--- src/rtl/spi_pkg.sv ---
// Shared SPI definitions: FSM state encoding, default word width and a
// helper that keeps counter widths legal when a range collapses to one value.
package spi_pkg;

   typedef enum logic [2:0] {
      SPI_IDLE,
      SPI_ASSERT,
      SPI_SCLK_HI,
      SPI_SCLK_LO,
      SPI_DEASSERT
   } spi_state_e;

   localparam int unsigned SPI_DATA_W = 8;

   // $clog2(1) is 0; a zero-width counter is not representable.
   function automatic int unsigned cnt_width(input int unsigned n);
      return (n > 1) ? $clog2(n) : 1;
   endfunction

endpackage

--- src/rtl/spi_sclk_div.sv ---
// Half-period counter for the SPI master: tick marks the last clk cycle of
// each CLK_DIV-cycle period; restart holds the count at zero.
module spi_sclk_div
   import spi_pkg::*;
#(
   parameter int unsigned CLK_DIV = 2
) (
   input  logic clk,
   input  logic rst,
   input  logic restart,
   output logic tick
);

   localparam int unsigned CW = cnt_width(CLK_DIV);
   localparam logic [CW-1:0] LAST = CW'(CLK_DIV - 1);

   logic [CW-1:0] cnt_q, cnt_d;

   assign tick = (cnt_q == LAST);

   // Clearing on tick restarts the count for the state the FSM enters.
   always_comb begin
      cnt_d = cnt_q + 1'b1;
      if (restart || tick) begin
         cnt_d = '0;
      end
   end

   always_ff @(posedge clk) begin
      if (rst) begin
         cnt_q <= '0;
      end else begin
         cnt_q <= cnt_d;
      end
   end

endmodule

--- src/rtl/spi_master.sv ---
// SPI mode-0 master: one word per accepted wr, MSB first, full duplex,
// single chip select. Every non-idle state lasts CLK_DIV cycles.
module spi_master
   import spi_pkg::*;
#(
   parameter int unsigned CLK_DIV = 2,
   parameter int unsigned DATA_W  = SPI_DATA_W
) (
   input  logic              clk,
   input  logic              rst,
   input  logic [DATA_W-1:0] in_data,
   input  logic              wr,
   output logic [DATA_W-1:0] out_data,
   output logic              busy,
   output logic              done,
   output logic              cs,
   output logic              sclk,
   output logic              mosi,
   input  logic              miso
);

   localparam int unsigned BW = cnt_width(DATA_W);
   localparam logic [BW-1:0] LAST_BIT = BW'(DATA_W - 1);

   spi_state_e        state_q, state_d;
   logic [DATA_W-1:0] tx_q, tx_d;
   logic [DATA_W-1:0] rx_q, rx_d;
   logic [DATA_W-1:0] out_q, out_d;
   logic [BW-1:0]     bit_q, bit_d;
   logic              cs_q, cs_d;
   logic              sclk_q, sclk_d;
   logic              mosi_q, mosi_d;
   logic              busy_q, busy_d;
   logic              done_q, done_d;
   logic              tick;
   logic              restart;

   // Counter idles at zero so ASSERT gets a full CLK_DIV period.
   assign restart = (state_q == SPI_IDLE);

   spi_sclk_div #(
      .CLK_DIV(CLK_DIV)
   ) u_div (
      .clk    (clk),
      .rst    (rst),
      .restart(restart),
      .tick   (tick)
   );

   always_comb begin
      state_d = state_q;
      tx_d    = tx_q;
      rx_d    = rx_q;
      out_d   = out_q;
      bit_d   = bit_q;
      cs_d    = cs_q;
      sclk_d  = sclk_q;
      mosi_d  = mosi_q;
      busy_d  = busy_q;
      done_d  = 1'b0;

      unique case (state_q)
         SPI_IDLE: begin
            if (wr) begin
               tx_d    = in_data;
               mosi_d  = in_data[DATA_W-1];
               cs_d    = 1'b0;
               busy_d  = 1'b1;
               bit_d   = '0;
               state_d = SPI_ASSERT;
            end
         end
         SPI_ASSERT, SPI_SCLK_LO: begin
            if (tick) begin
               sclk_d  = 1'b1;
               rx_d    = {rx_q[DATA_W-2:0], miso};
               state_d = SPI_SCLK_HI;
            end
         end
         SPI_SCLK_HI: begin
            if (tick) begin
               sclk_d = 1'b0;
               if (bit_q == LAST_BIT) begin
                  state_d = SPI_DEASSERT;
               end else begin
                  tx_d    = {tx_q[DATA_W-2:0], 1'b0};
                  mosi_d  = tx_q[DATA_W-2];
                  bit_d   = bit_q + 1'b1;
                  state_d = SPI_SCLK_LO;
               end
            end
         end
         SPI_DEASSERT: begin
            if (tick) begin
               cs_d    = 1'b1;
               mosi_d  = 1'b0;
               busy_d  = 1'b0;
               out_d   = rx_q;
               done_d  = 1'b1;
               state_d = SPI_IDLE;
            end
         end
         default: begin
            state_d = SPI_IDLE;
         end
      endcase
   end

   always_ff @(posedge clk) begin
      if (rst) begin
         state_q <= SPI_IDLE;
         tx_q    <= '0;
         rx_q    <= '0;
         out_q   <= '0;
         bit_q   <= '0;
         cs_q    <= 1'b1;
         sclk_q  <= 1'b0;
         mosi_q  <= 1'b0;
         busy_q  <= 1'b0;
         done_q  <= 1'b0;
      end else begin
         state_q <= state_d;
         tx_q    <= tx_d;
         rx_q    <= rx_d;
         out_q   <= out_d;
         bit_q   <= bit_d;
         cs_q    <= cs_d;
         sclk_q  <= sclk_d;
         mosi_q  <= mosi_d;
         busy_q  <= busy_d;
         done_q  <= done_d;
      end
   end

   assign out_data = out_q;
   assign busy     = busy_q;
   assign done     = done_q;
   assign cs       = cs_q;
   assign sclk     = sclk_q;
   assign mosi     = mosi_q;

   done_one_cycle: assert property (@(posedge clk) disable iff (rst) done |=> !done);
   cs_tracks_busy: assert property (@(posedge clk) disable iff (rst) busy == !cs);

endmodule

--- config.mk ---
export PLATFORM = asap7
export DESIGN_NAME = spi_master
export DESIGN_NICKNAME = d
export VERILOG_FILES = /design/src/rtl/spi_pkg.sv /design/src/rtl/spi_sclk_div.sv /design/src/rtl/spi_master.sv
export SDC_FILE = /design/constraint.sdc
export NUM_CORES = 1
export LEC_CHECK = 0
export BUFFER_PORTS_ARGS = -buffer_cell BUFx4_ASAP7_75t_R
export CAP_MARGIN = 20
export CORE_ASPECT_RATIO = 0.7
export CORE_MARGIN = 1.2
export CORE_UTILIZATION = 55
export CORNER = TC
export DETAILED_ROUTE_END_ITERATION = 10
export PLACE_DENSITY = 0.85
export SLEW_MARGIN = 20
export SYNTH_ARGS = -nofsm -noshare
export SYNTH_HDL_FRONTEND = slang
export SYNTH_HIERARCHICAL = 1
export SYNTH_MINIMUM_KEEP_SIZE = 0
export SYNTH_SLANG_ARGS = --single-unit
--- constraint.sdc ---
# times in ps, capacitances in fF
create_clock -name clk -period 310 [get_ports clk]
set_input_delay 62 -clock clk [delete_from_list [all_inputs] [get_ports clk]]
set_output_delay 62 -clock clk [all_outputs]
set_load 0.5 [all_outputs]
==> impl_metrics.env, run 1 <==
export IMPL_status="finished clean"
export IMPL_wl_per_cell_um=1.72
export IMPL_reg2reg_depth=3
export IMPL_max_freq_ghz=3.68
export IMPL_drcViolationCount=0
export IMPL_gp_congestion=0.539
export IMPL_worstMarginPinSlew_ps=113
export IMPL_m4_length_um=48
export IMPL_synth_main_ff_cell="DFFHQNx1"
export IMPL_cts_sinks=35
export IMPL_cp_buffers_inverters=1
export IMPL_clkLatencyLatePin_ps=54
export IMPL_clk_pin_slew_worst_paths_ps=34
export IMPL_setup_viol=0
export IMPL_vias=1806
export IMPL_maxCapViolCount=0
export IMPL_cts_resized=0
export IMPL_diodes=0
export IMPL_clk_path_buf_depth=2
export IMPL_syn_cell_area_sq_um=25.2
export IMPL_overflow=0
export IMPL_min_to="state_q[2]"
export IMPL_drt_iter0_markers=52
export IMPL_endpoint_kind="flip-flop"
export IMPL_timing_rr_end="out_data[3]"
export IMPL_synth_avg_cell_area_sq_um=0.133
export IMPL_fin_skew_ps=4.80
export IMPL_whs_path_depth=2
export IMPL_wl_m3_um=199
export IMPL_path_cells="INVx1 > OR5x1 > OAI22x1"
export IMPL_final_nets=224
export IMPL_finalSetupTns_ps=0
export IMPL_ys_warnings_count=33
export IMPL_max_slew_margin_rel_pct=64.6
export IMPL_crit_arrival_ps=311
export IMPL_numPortBuffers=24
export IMPL_netlist_top_cell_by_area="DFFHQNx1"
export IMPL_synth_area_leaders="DFFHQNx1 (41%), OA211x2 (7.4%), INVx1 (5.4%)"
export IMPL_cts_root_buf="BUFx2"
export IMPL_final_common_cell="DFFHQNx1"
export IMPL_die_width_um=10.5
export IMPL_hold_path_startpoint="rst"
export IMPL_via_per_inst=7.14
export IMPL_critPathMaxStageDelay_ps=101
export IMPL_rsz0062_at_grt="no"
export IMPL_cts_tree="built"
export IMPL_mostFrequentLayoutCells="DFFHQNx1 (35), INVx1 (31), BUFx4 (24)"
export IMPL_critPathSlowestCell="DFFHQNx1"
export IMPL_grt_pass1_vias=1615
export IMPL_hold_path_class="in2reg"
export IMPL_start_util_pct=58.3
export IMPL_dr_pass1_iters=4
export IMPL_final_max_slew_violation_count=0
export IMPL_hold_viol=0
export IMPL_period_share_pct=87.6
export IMPL_yosysTopAreaCellShare_pct=40.5
export IMPL_ios=25
export IMPL_num_fill_cells=211
export IMPL_grt_usage_pct=6.55
export IMPL_ys_seq_area_share_pct=40.5
export IMPL_syn2layout_area_growth_pct=13.8
export IMPL_crit_required_ps=349
export IMPL_critPathTopFamily="flip-flops"
export IMPL_power_leakage_nw=25.9
export IMPL_top_layer="M5"
export IMPL_setup_worst_path_start_class="flip-flop"
export IMPL_grt_max_degree=21
export IMPL_r2r_setup_slack_ps=38
export IMPL_fp_dieArea_sq_um=84.5
export IMPL_rows=20
export IMPL_path_class="reg2reg"
export IMPL_power_mw=0.346
export IMPL_cts_buffers=5
export IMPL_timing_rr_start="state_q[0]"
export IMPL_syn_nets=202
export IMPL_powerDensity_nw_per_um2=12100
export IMPL_ys_ff_latch=35
export IMPL_post_cts_setup_buffers=0
export IMPL_grt_pass1_wl_um=726
export IMPL_cts_hold_fix_buffers=0
export IMPL_max_vdd_ir_drop_mv=3.01
export IMPL_finalWirelength_um=435
export IMPL_async_flop_share_pct=0
export IMPL_finalCriticalPeriod_ps=272
export IMPL_drive_gt1_share_pct=37.6
export IMPL_drt_m2_wl_um=172
export IMPL_core_sq_um=43.2
export IMPL_cp_max_fo=10
export IMPL_syn_inst=190
export IMPL_final_antenna_net_count=0
export IMPL_die_h_um=8.06
export IMPL_ys_types=29
export IMPL_cts_max_level=2
export IMPL_place_hpwl_um=321
-- worst max path at each step --
stage                  endpoint  depth (start not counted)  slack (ps)       start
floorplan                  mosi                          4          76  state_q[2]
global placement        tx_q[5]                          4          53  state_q[2]
detailed placement  out_data[3]                          3          47  state_q[0]
CTS                 out_data[2]                          3          41  state_q[0]
global route        out_data[0]                          3          29  state_q[0]
finish              out_data[3]                          3          38  state_q[0]
-- flip-flops by register name, indices dropped and copies added (netlist names) --
signal and count:
out_data 8, tx_q 7, bit_q 3, busy 1, cs 1, sclk 1, u_div/tick 1, done 1
state_q 3, rx_q 8, mosi 1
-- per-layer routing --
| layer | vias up | global-route usage (%) |
|---|---|---|
| M1 | 704 | - |
| M2 | 935 | 15.6 |
| M3 | 145 | 11.6 |
| M4 | 22 | 2.48 |
| M5 | 0 | 2.56 |
| M6 | 0 | 0 |
| M7 | - | 0 |
-- cell type report --
class                           count  area [sq um]  area share, %
Clock inverter                      2         0.175          0.610
Tap cell                           40          1.17           4.07
Sequential cell                    35          10.2           35.6
Timing Repair Buffer               28          2.80           9.77
Multi-Input combinational cell    109          12.2           42.6
Clock buffer                        6         0.569           1.98
Inverter                           33          1.53           5.34
-- through the flow --
stage	setup slack, ps	std cells	hold slack, ps	cell area, sq um	util [%]
after floorplan	75.6	190	50.9	25.2	-
after global placement	52.9	245	52.3	27.9	64.7
after detailed placement	47.5	245	52.8	27.9	64.7
after CTS	41.3	253	30.1	28.7	66.4
after global routing	29.4	253	28.9	28.7	66.4
final	38.4	253	31.2	28.7	66.4
-- where the power goes --
| group | switching, mW | internal, mW | total [mW] |
|---|---|---|---|
| sequential | 0.0109 | 0.157 | 0.168 |
| combinational | 0.0504 | 0.0461 | 0.0965 |
| clock | 0.0486 | 0.0333 | 0.0818 |
-- cell usage after synthesis (3+ instances only) --
cell type and instances:
DFFHQNx1 35, INVx1 31, OA211x2 16, AND3x1 15, OA21x2 11, NAND2x1 10, OAI22x1 9, AO21x1 7
OR5x1 7, BUFx2 6, NOR2x1 5, AND2x2 4, BUFx3 4, OR3x1 4, AND4x1 3, BUFx6f 3
NAND2x2 3, OR4x1 3
-- logic make-up after synthesis --
group	share of synthesized area, %
AO/OA/AOI/OAI	23.8
AND/OR/NAND/NOR	24.7
buffers and inverters	10.9
flip-flops	40.5
-- worst reg2reg max path, stage delays in order, from the launching register on --
cell	delay, ps
DFFHQNx1	101
INVx1	40
OR5x1	88
OAI22x1	29
(Power assumes the default switching activity.)
==> inputs of run 2 (changes only) <==
ABC_AREA = 1   (was unset)
PLACE_DENSITY = 0.84   (was 0.85)
==> run 2 against run 1 <==
Against the previous run:
- setup slack worse by 11 ps
- worst hold slack better by 11 ps
- sequential cell count stayed put
- clock skew is 0.82 ps higher
- die area is 5.1% higher
- critical endpoint is now tx_q[1]
- largest power group is now combinational cells
==> impl_metrics.env, run 2 <==
export IMPL_status="finished clean"
export IMPL_ys_types=26
export IMPL_drive_gt1_share_pct=22.7
export IMPL_cts_hold_fix_buffers=0
export IMPL_final_nets=236
export IMPL_path_class="reg2reg"
export IMPL_clkLatencyLatePin_ps=54
export IMPL_ys_ff_latch=35
export IMPL_post_cts_setup_buffers=0
export IMPL_whs_path_depth=2
export IMPL_cts_tree="built"
export IMPL_final_common_cell="DFFHQNx1"
export IMPL_clk_path_buf_depth=2
export IMPL_setup_viol=0
export IMPL_crit_arrival_ps=321
export IMPL_async_flop_share_pct=0
export IMPL_max_freq_ghz=3.54
export IMPL_endpoint_kind="flip-flop"
export IMPL_die_width_um=10.8
export IMPL_cts_root_buf="BUFx2"
export IMPL_swShare_pct=41.4
export IMPL_synth_top_cells_by_count="DFFHQNx1 (35), INVx1 (33), OAI21x1 (28)"
export IMPL_reg2reg_depth=6
export IMPL_max_vdd_ir_drop_mv=6.07
export IMPL_powerDensity_nw_per_um2=15900
export IMPL_hold_path_class="in2reg"
export IMPL_power_leakage_nw=25.7
export IMPL_mostFrequentLayoutCells="DFFHQNx1 (35), INVx1 (33), OAI21x1 (28)"
export IMPL_rsz0062_at_grt="no"
export IMPL_timing_rr_end="tx_q[1]"
export IMPL_vias=1729
export IMPL_final_max_slew_violation_count=0
export IMPL_fin_skew_ps=5.62
export IMPL_rows=21
export IMPL_wl_per_cell_um=1.60
export IMPL_synth_main_ff_cell="DFFHQNx1"
export IMPL_ys_warnings_count=33
export IMPL_hold_worst_slack_ps=42.6
export IMPL_cts_sinks=35
export IMPL_grt_pass1_vias=1559
export IMPL_grt_pass1_wl_um=725
export IMPL_via_per_inst=6.48
export IMPL_min_to="rx_q[0]"
export IMPL_hold_viol=0
export IMPL_period_share_pct=91.2
export IMPL_max_slew_margin_rel_pct=66.8
export IMPL_cts_resized=0
export IMPL_finalCriticalPeriod_ps=283
export IMPL_p_int_mw=0.287
export IMPL_ios=25
export IMPL_syn_cell_area_sq_um=26.9
export IMPL_seq_power_share_pct=37.9
export IMPL_ys_seq_area_share_pct=37.9
export IMPL_synth_avg_cell_area_sq_um=0.136
export IMPL_start_util_pct=57.1
export IMPL_setup_worst_path_start_class="flip-flop"
export IMPL_synth_area_leaders="DFFHQNx1 (38%), OAI21x1 (12%), AOI21x1 (10%)"
export IMPL_core_sq_um=47.2
export IMPL_maxCapViolCount=0
export IMPL_yosysTopAreaCellShare_pct=37.9
export IMPL_worstMarginPinSlew_ps=106
export IMPL_drcViolationCount=0
export IMPL_clk_pin_slew_worst_paths_ps=37
export IMPL_numPortBuffers=24
export IMPL_fp_dieArea_sq_um=88.8
export IMPL_cts_max_level=2
export IMPL_final_antenna_net_count=0
export IMPL_syn2layout_area_growth_pct=14.9
export IMPL_p_comb_share_pct=41.6
export IMPL_overflow=0
export IMPL_syn_nets=210
export IMPL_clkPwrFrac_pct=20.5
export IMPL_syn_inst=198
export IMPL_grt_usage_pct=6.43
export IMPL_crit_required_ps=348
export IMPL_synth_most_common_cell="DFFHQNx1"
export IMPL_timing_rr_start="state_q[0]"
export IMPL_finalSetupTns_ps=0
export IMPL_place_hpwl_um=314
export IMPL_gp_congestion=0.549
export IMPL_cts_buffers=5
export IMPL_r2r_setup_slack_ps=27
export IMPL_grt_max_degree=26
export IMPL_diodes=0
export IMPL_drt_iter0_markers=52
export IMPL_dr_pass1_iters=3
export IMPL_netlist_top_cell_by_area="DFFHQNx1"
export IMPL_switchingPower_mw=0.203
export IMPL_finalWirelength_um=426
export IMPL_hold_path_startpoint="miso"
export IMPL_die_h_um=8.25
export IMPL_cp_max_fo=11
[run 2: cell types whose count changed in the layout (fill, tap and decap cells not counted), moves of 3 or more]
cell | before | now
AND4x1 | 3 | 0
AOI21x1 | 2 | 23
OAI21x1 | 0 | 28
OA211x2 | 16 | 1
OR5x1 | 7 | 0
BUFx3 | 4 | 7
AO21x1 | 7 | 10
OR3x1 | 4 | 0
OA21x2 | 11 | 2
NOR2x1 | 5 | 8
NAND3x1 | 0 | 14
AND3x1 | 15 | 1
[run 2: per-stage QoR]
stage | worst slack (ps) | instances | instance area [sq um] | util, % | power, mW
after floorplan | 62.0 | 198 | 26.9 | - | 0.375
after global placement | 40.3 | 259 | 30.0 | 63.6 | 0.395
after global routing | 17.7 | 267 | 30.9 | 65.6 | 0.508
after detailed placement | 37.9 | 259 | 30.0 | 63.6 | 0.396
after CTS | 29.1 | 267 | 30.9 | 65.6 | 0.491
final | 27.3 | 267 | 30.9 | 65.6 | 0.490
[run 2: final cells by class]
class,count,area [sq um]
repair buffers,31,3.06
multi-input cells,116,13.9
clock buffers,6,0.802
clock inverters,2,0.146
well taps,42,1.22
flip-flops and latches,35,10.2
inverters,35,1.59
fillers,235,16.2
[run 2: worst max-delay path by stage]
stage | start | endpoint | slack (ps) | depth (start not counted)
floorplan | state_q[2] | bit_q[0] | 62 | 9
global placement | state_q[0] | tx_q[3] | 40 | 6
detailed placement | state_q[0] | tx_q[1] | 38 | 6
CTS | state_q[0] | tx_q[1] | 29 | 6
global route | state_q[0] | tx_q[1] | 18 | 6
finish | state_q[0] | tx_q[1] | 27 | 6
[run 2: cell families (layout without fill, tap and decap cells)]
kind of cell	count (synthesis)	in the layout	synth area share, %
DFF	35	35	37.9
buffers and inverters	47	74	10.5
and+or+nand+nor	40	40	18.5
AOI/OAI and AO/OA	75	75	32.5
xor gates and xnor gates	1	1	0.596
[run 2: critical path: stages, from the launching register on]
cell and delay [ps]:
DFFHQNx1 83, NAND2x2 49, NOR2x2 36, AOI22x1 22, BUFx3 40, NAND3x1 17, AOI21x1 15
[run 2: routing by layer]
metal / vias up / wire (um) / track usage [%]
M7: - / 0 / 0
M3: 97 / 177 / 10.2
M6: 0 / 0 / 0
M4: 19 / 42 / 2.33
M1: 703 / - / -
M5: 0 / 12 / 1.78
M2: 910 / 193 / 17.5
[run 2: power by group through the flow]
| stage | clock, mW | combinational (mW) | sequential, mW |
|---|---|---|---|
| after floorplan | 0 | 0.187 | 0.188 |
| after global placement | 0 | 0.203 | 0.192 |
| after detailed placement | 0 | 0.204 | 0.192 |
| after CTS | 0.101 | 0.205 | 0.186 |
| after global routing | 0.105 | 0.215 | 0.187 |
| final | 0.101 | 0.204 | 0.186 |
==> inputs of run 3 (changes only) <==
BUFFER_PORTS_ARGS = -buffer_cell BUFx2_ASAP7_75t_R   (was -buffer_cell BUFx4_ASAP7_75t_R)
PLACE_DENSITY = 0.79   (was 0.84)
==> run 3 against run 2 <==
Against the previous run:
- clock skew rose by 0.52 ps
- highest routed layer unchanged
- combinational power barely moved
- setup slack improved by 0.49 ps
- non-clock buffer count rose by 1
- sequential cell count did not move
- worst hold slack got worse by 8.9 ps
- largest cell class unchanged
- via count rose by 0.93%
- maximum frequency rose by 0.17%
- cell area fell by 2.6%
- routed wire length rose by 7.3%
- global-route usage rose by 0.37 points
==> impl_metrics.env, run 3 (synthesis gave the netlist of run 2 again) <==
export IMPL_grt_pass1_wl_um=756
export IMPL_clkLatencyLatePin_ps=54
export IMPL_grt_max_degree=14
export IMPL_crit_required_ps=348
export IMPL_r2r_setup_slack_ps=28
export IMPL_cts_resized=0
export IMPL_via_per_inst=6.51
export IMPL_rsz0062_at_grt="no"
export IMPL_multi_input_area_sq_um=13.9
export IMPL_final_nets=237
export IMPL_drive_gt1_share_pct=23.0
export IMPL_cts_hold_fix_buffers=0
export IMPL_hold_viol=0
export IMPL_hold_path_class="in2reg"
export IMPL_die_width_um=10.8
export IMPL_hold_worst_slack_ps=33.6
export IMPL_max_vdd_ir_drop_mv=4.63
export IMPL_dr_pass1_iters=4
export IMPL_cts_max_level=2
export IMPL_finalSetupTns_ps=0
export IMPL_maxCapViolCount=0
export IMPL_mostFrequentLayoutCells="DFFHQNx1 (35), INVx1 (33), BUFx2 (29)"
export IMPL_drcViolationCount=0
export IMPL_max_freq_ghz=3.54
export IMPL_wl_per_cell_um=1.71
export IMPL_reg2reg_depth=5
export IMPL_regArea_sq_um=10.2
export IMPL_status="finished clean"
export IMPL_power_mw=0.470
export IMPL_diodes=0
export IMPL_cts_sinks=35
export IMPL_numPortBuffers=24
export IMPL_cts_buffers=5
export IMPL_endpoint_kind="flip-flop"
export IMPL_final_max_slew_violation_count=0
export IMPL_powerDensity_nw_per_um2=15600
export IMPL_timing_rr_start="state_q[1]"
export IMPL_worstMarginPinSlew_ps=119
export IMPL_ios=25
export IMPL_gp_congestion=0.534
export IMPL_crit_arrival_ps=320
export IMPL_finalWirelength_um=457
export IMPL_grt_pass1_vias=1612
export IMPL_critPathLaunch="state_q[1]"
export IMPL_clk_path_buf_depth=2
export IMPL_hold_path_startpoint="rst"
export IMPL_final_antenna_net_count=0
export IMPL_die_h_um=8.25
export IMPL_grt_usage_pct=6.80
export IMPL_post_cts_setup_buffers=0
export IMPL_fin_skew_ps=6.13
export IMPL_path_class="reg2reg"
export IMPL_setup_viol=0
export IMPL_fp_dieArea_sq_um=88.8
export IMPL_rows=21
export IMPL_vias=1745
export IMPL_cts_root_buf="BUFx2"
export IMPL_num_fill_cells=280
export IMPL_period_share_pct=91.0
export IMPL_clk_pin_slew_worst_paths_ps=38
export IMPL_drt_iter0_markers=64
export IMPL_cts_tree="built"
export IMPL_max_slew_margin_rel_pct=62.9
export IMPL_start_util_pct=57.1
export IMPL_finalCriticalPeriod_ps=282
export IMPL_overflow=0
export IMPL_instances_no_fill=268
export IMPL_cp_max_fo=10
export IMPL_power_leakage_nw=23.7
export IMPL_syn2layout_area_growth_pct=11.9
export IMPL_core_sq_um=47.2
export IMPL_place_hpwl_um=348
export IMPL_dp_cells=260
export IMPL_final_common_cell="DFFHQNx1"
export IMPL_whs_path_depth=2
export IMPL_setup_worst_path_start_class="flip-flop"
==> run 3: cell types whose count changed in the layout (fill, tap and decap cells not counted) <==
cell,change
BUFx2,+24
BUFx4,-24
BUFx10,+1
BUFx24,-1
BUFx3,+1
INVx3,-1
INVx5,+1
==> run 3: worst paths after layout <==
kind                       to
setup / recovery     bit_q[1]
hold / removal     state_q[1]
setup reg to reg     bit_q[1]
hold reg to reg   out_data[7]
==> run 3: worst max-delay path: stages, from the launching register on <==
cell      delay, ps
DFFHQNx1         67
INVx1            37
NAND3x1          52
OAI21x1          68
OAI21x1          23
AOI21x1          14
==> run 3: cell type report <==
| type | count | share of cell area [%] |
|---|---|---|
| repair buffers | 32 | 8.14 |
| multi-input cells | 116 | 46.1 |
| clock buffers | 6 | 1.89 |
| inverters | 35 | 5.28 |
| flip-flops and latches | 35 | 33.9 |
| clock inverters | 2 | 0.581 |
| well taps | 42 | 4.07 |
==> run 3: report_power, final <==
group / leakage, nW / switching [mW] / internal, mW / total, mW
logic: 15.1 / 0.136 / 0.0652 / 0.202
registers: 7.75 / 0.0181 / 0.168 / 0.186
clock network: 0.853 / 0.0493 / 0.0333 / 0.0826
total: 23.7 / 0.204 / 0.266 / 0.470
==> run 3: per-layer routing <==
layer  wire, um  track usage [%]
M7            0                0
M6            0                0
M5           16             2.46
M4           35             2.09
M3          184             10.4
M2          220             18.7
==> run 3: per-stage QoR <==
stage | util, % | setup slack, ps | area [sq um]
finish | 63.9 | 27.8 | 30.1
global route | 63.9 | 13.7 | 30.1
CTS | 63.9 | 29.0 | 30.1
detailed placement | 62.3 | 35.5 | 29.4
global placement | 62.3 | 33.9 | 29.4
floorplan | - | 62.0 | 26.9
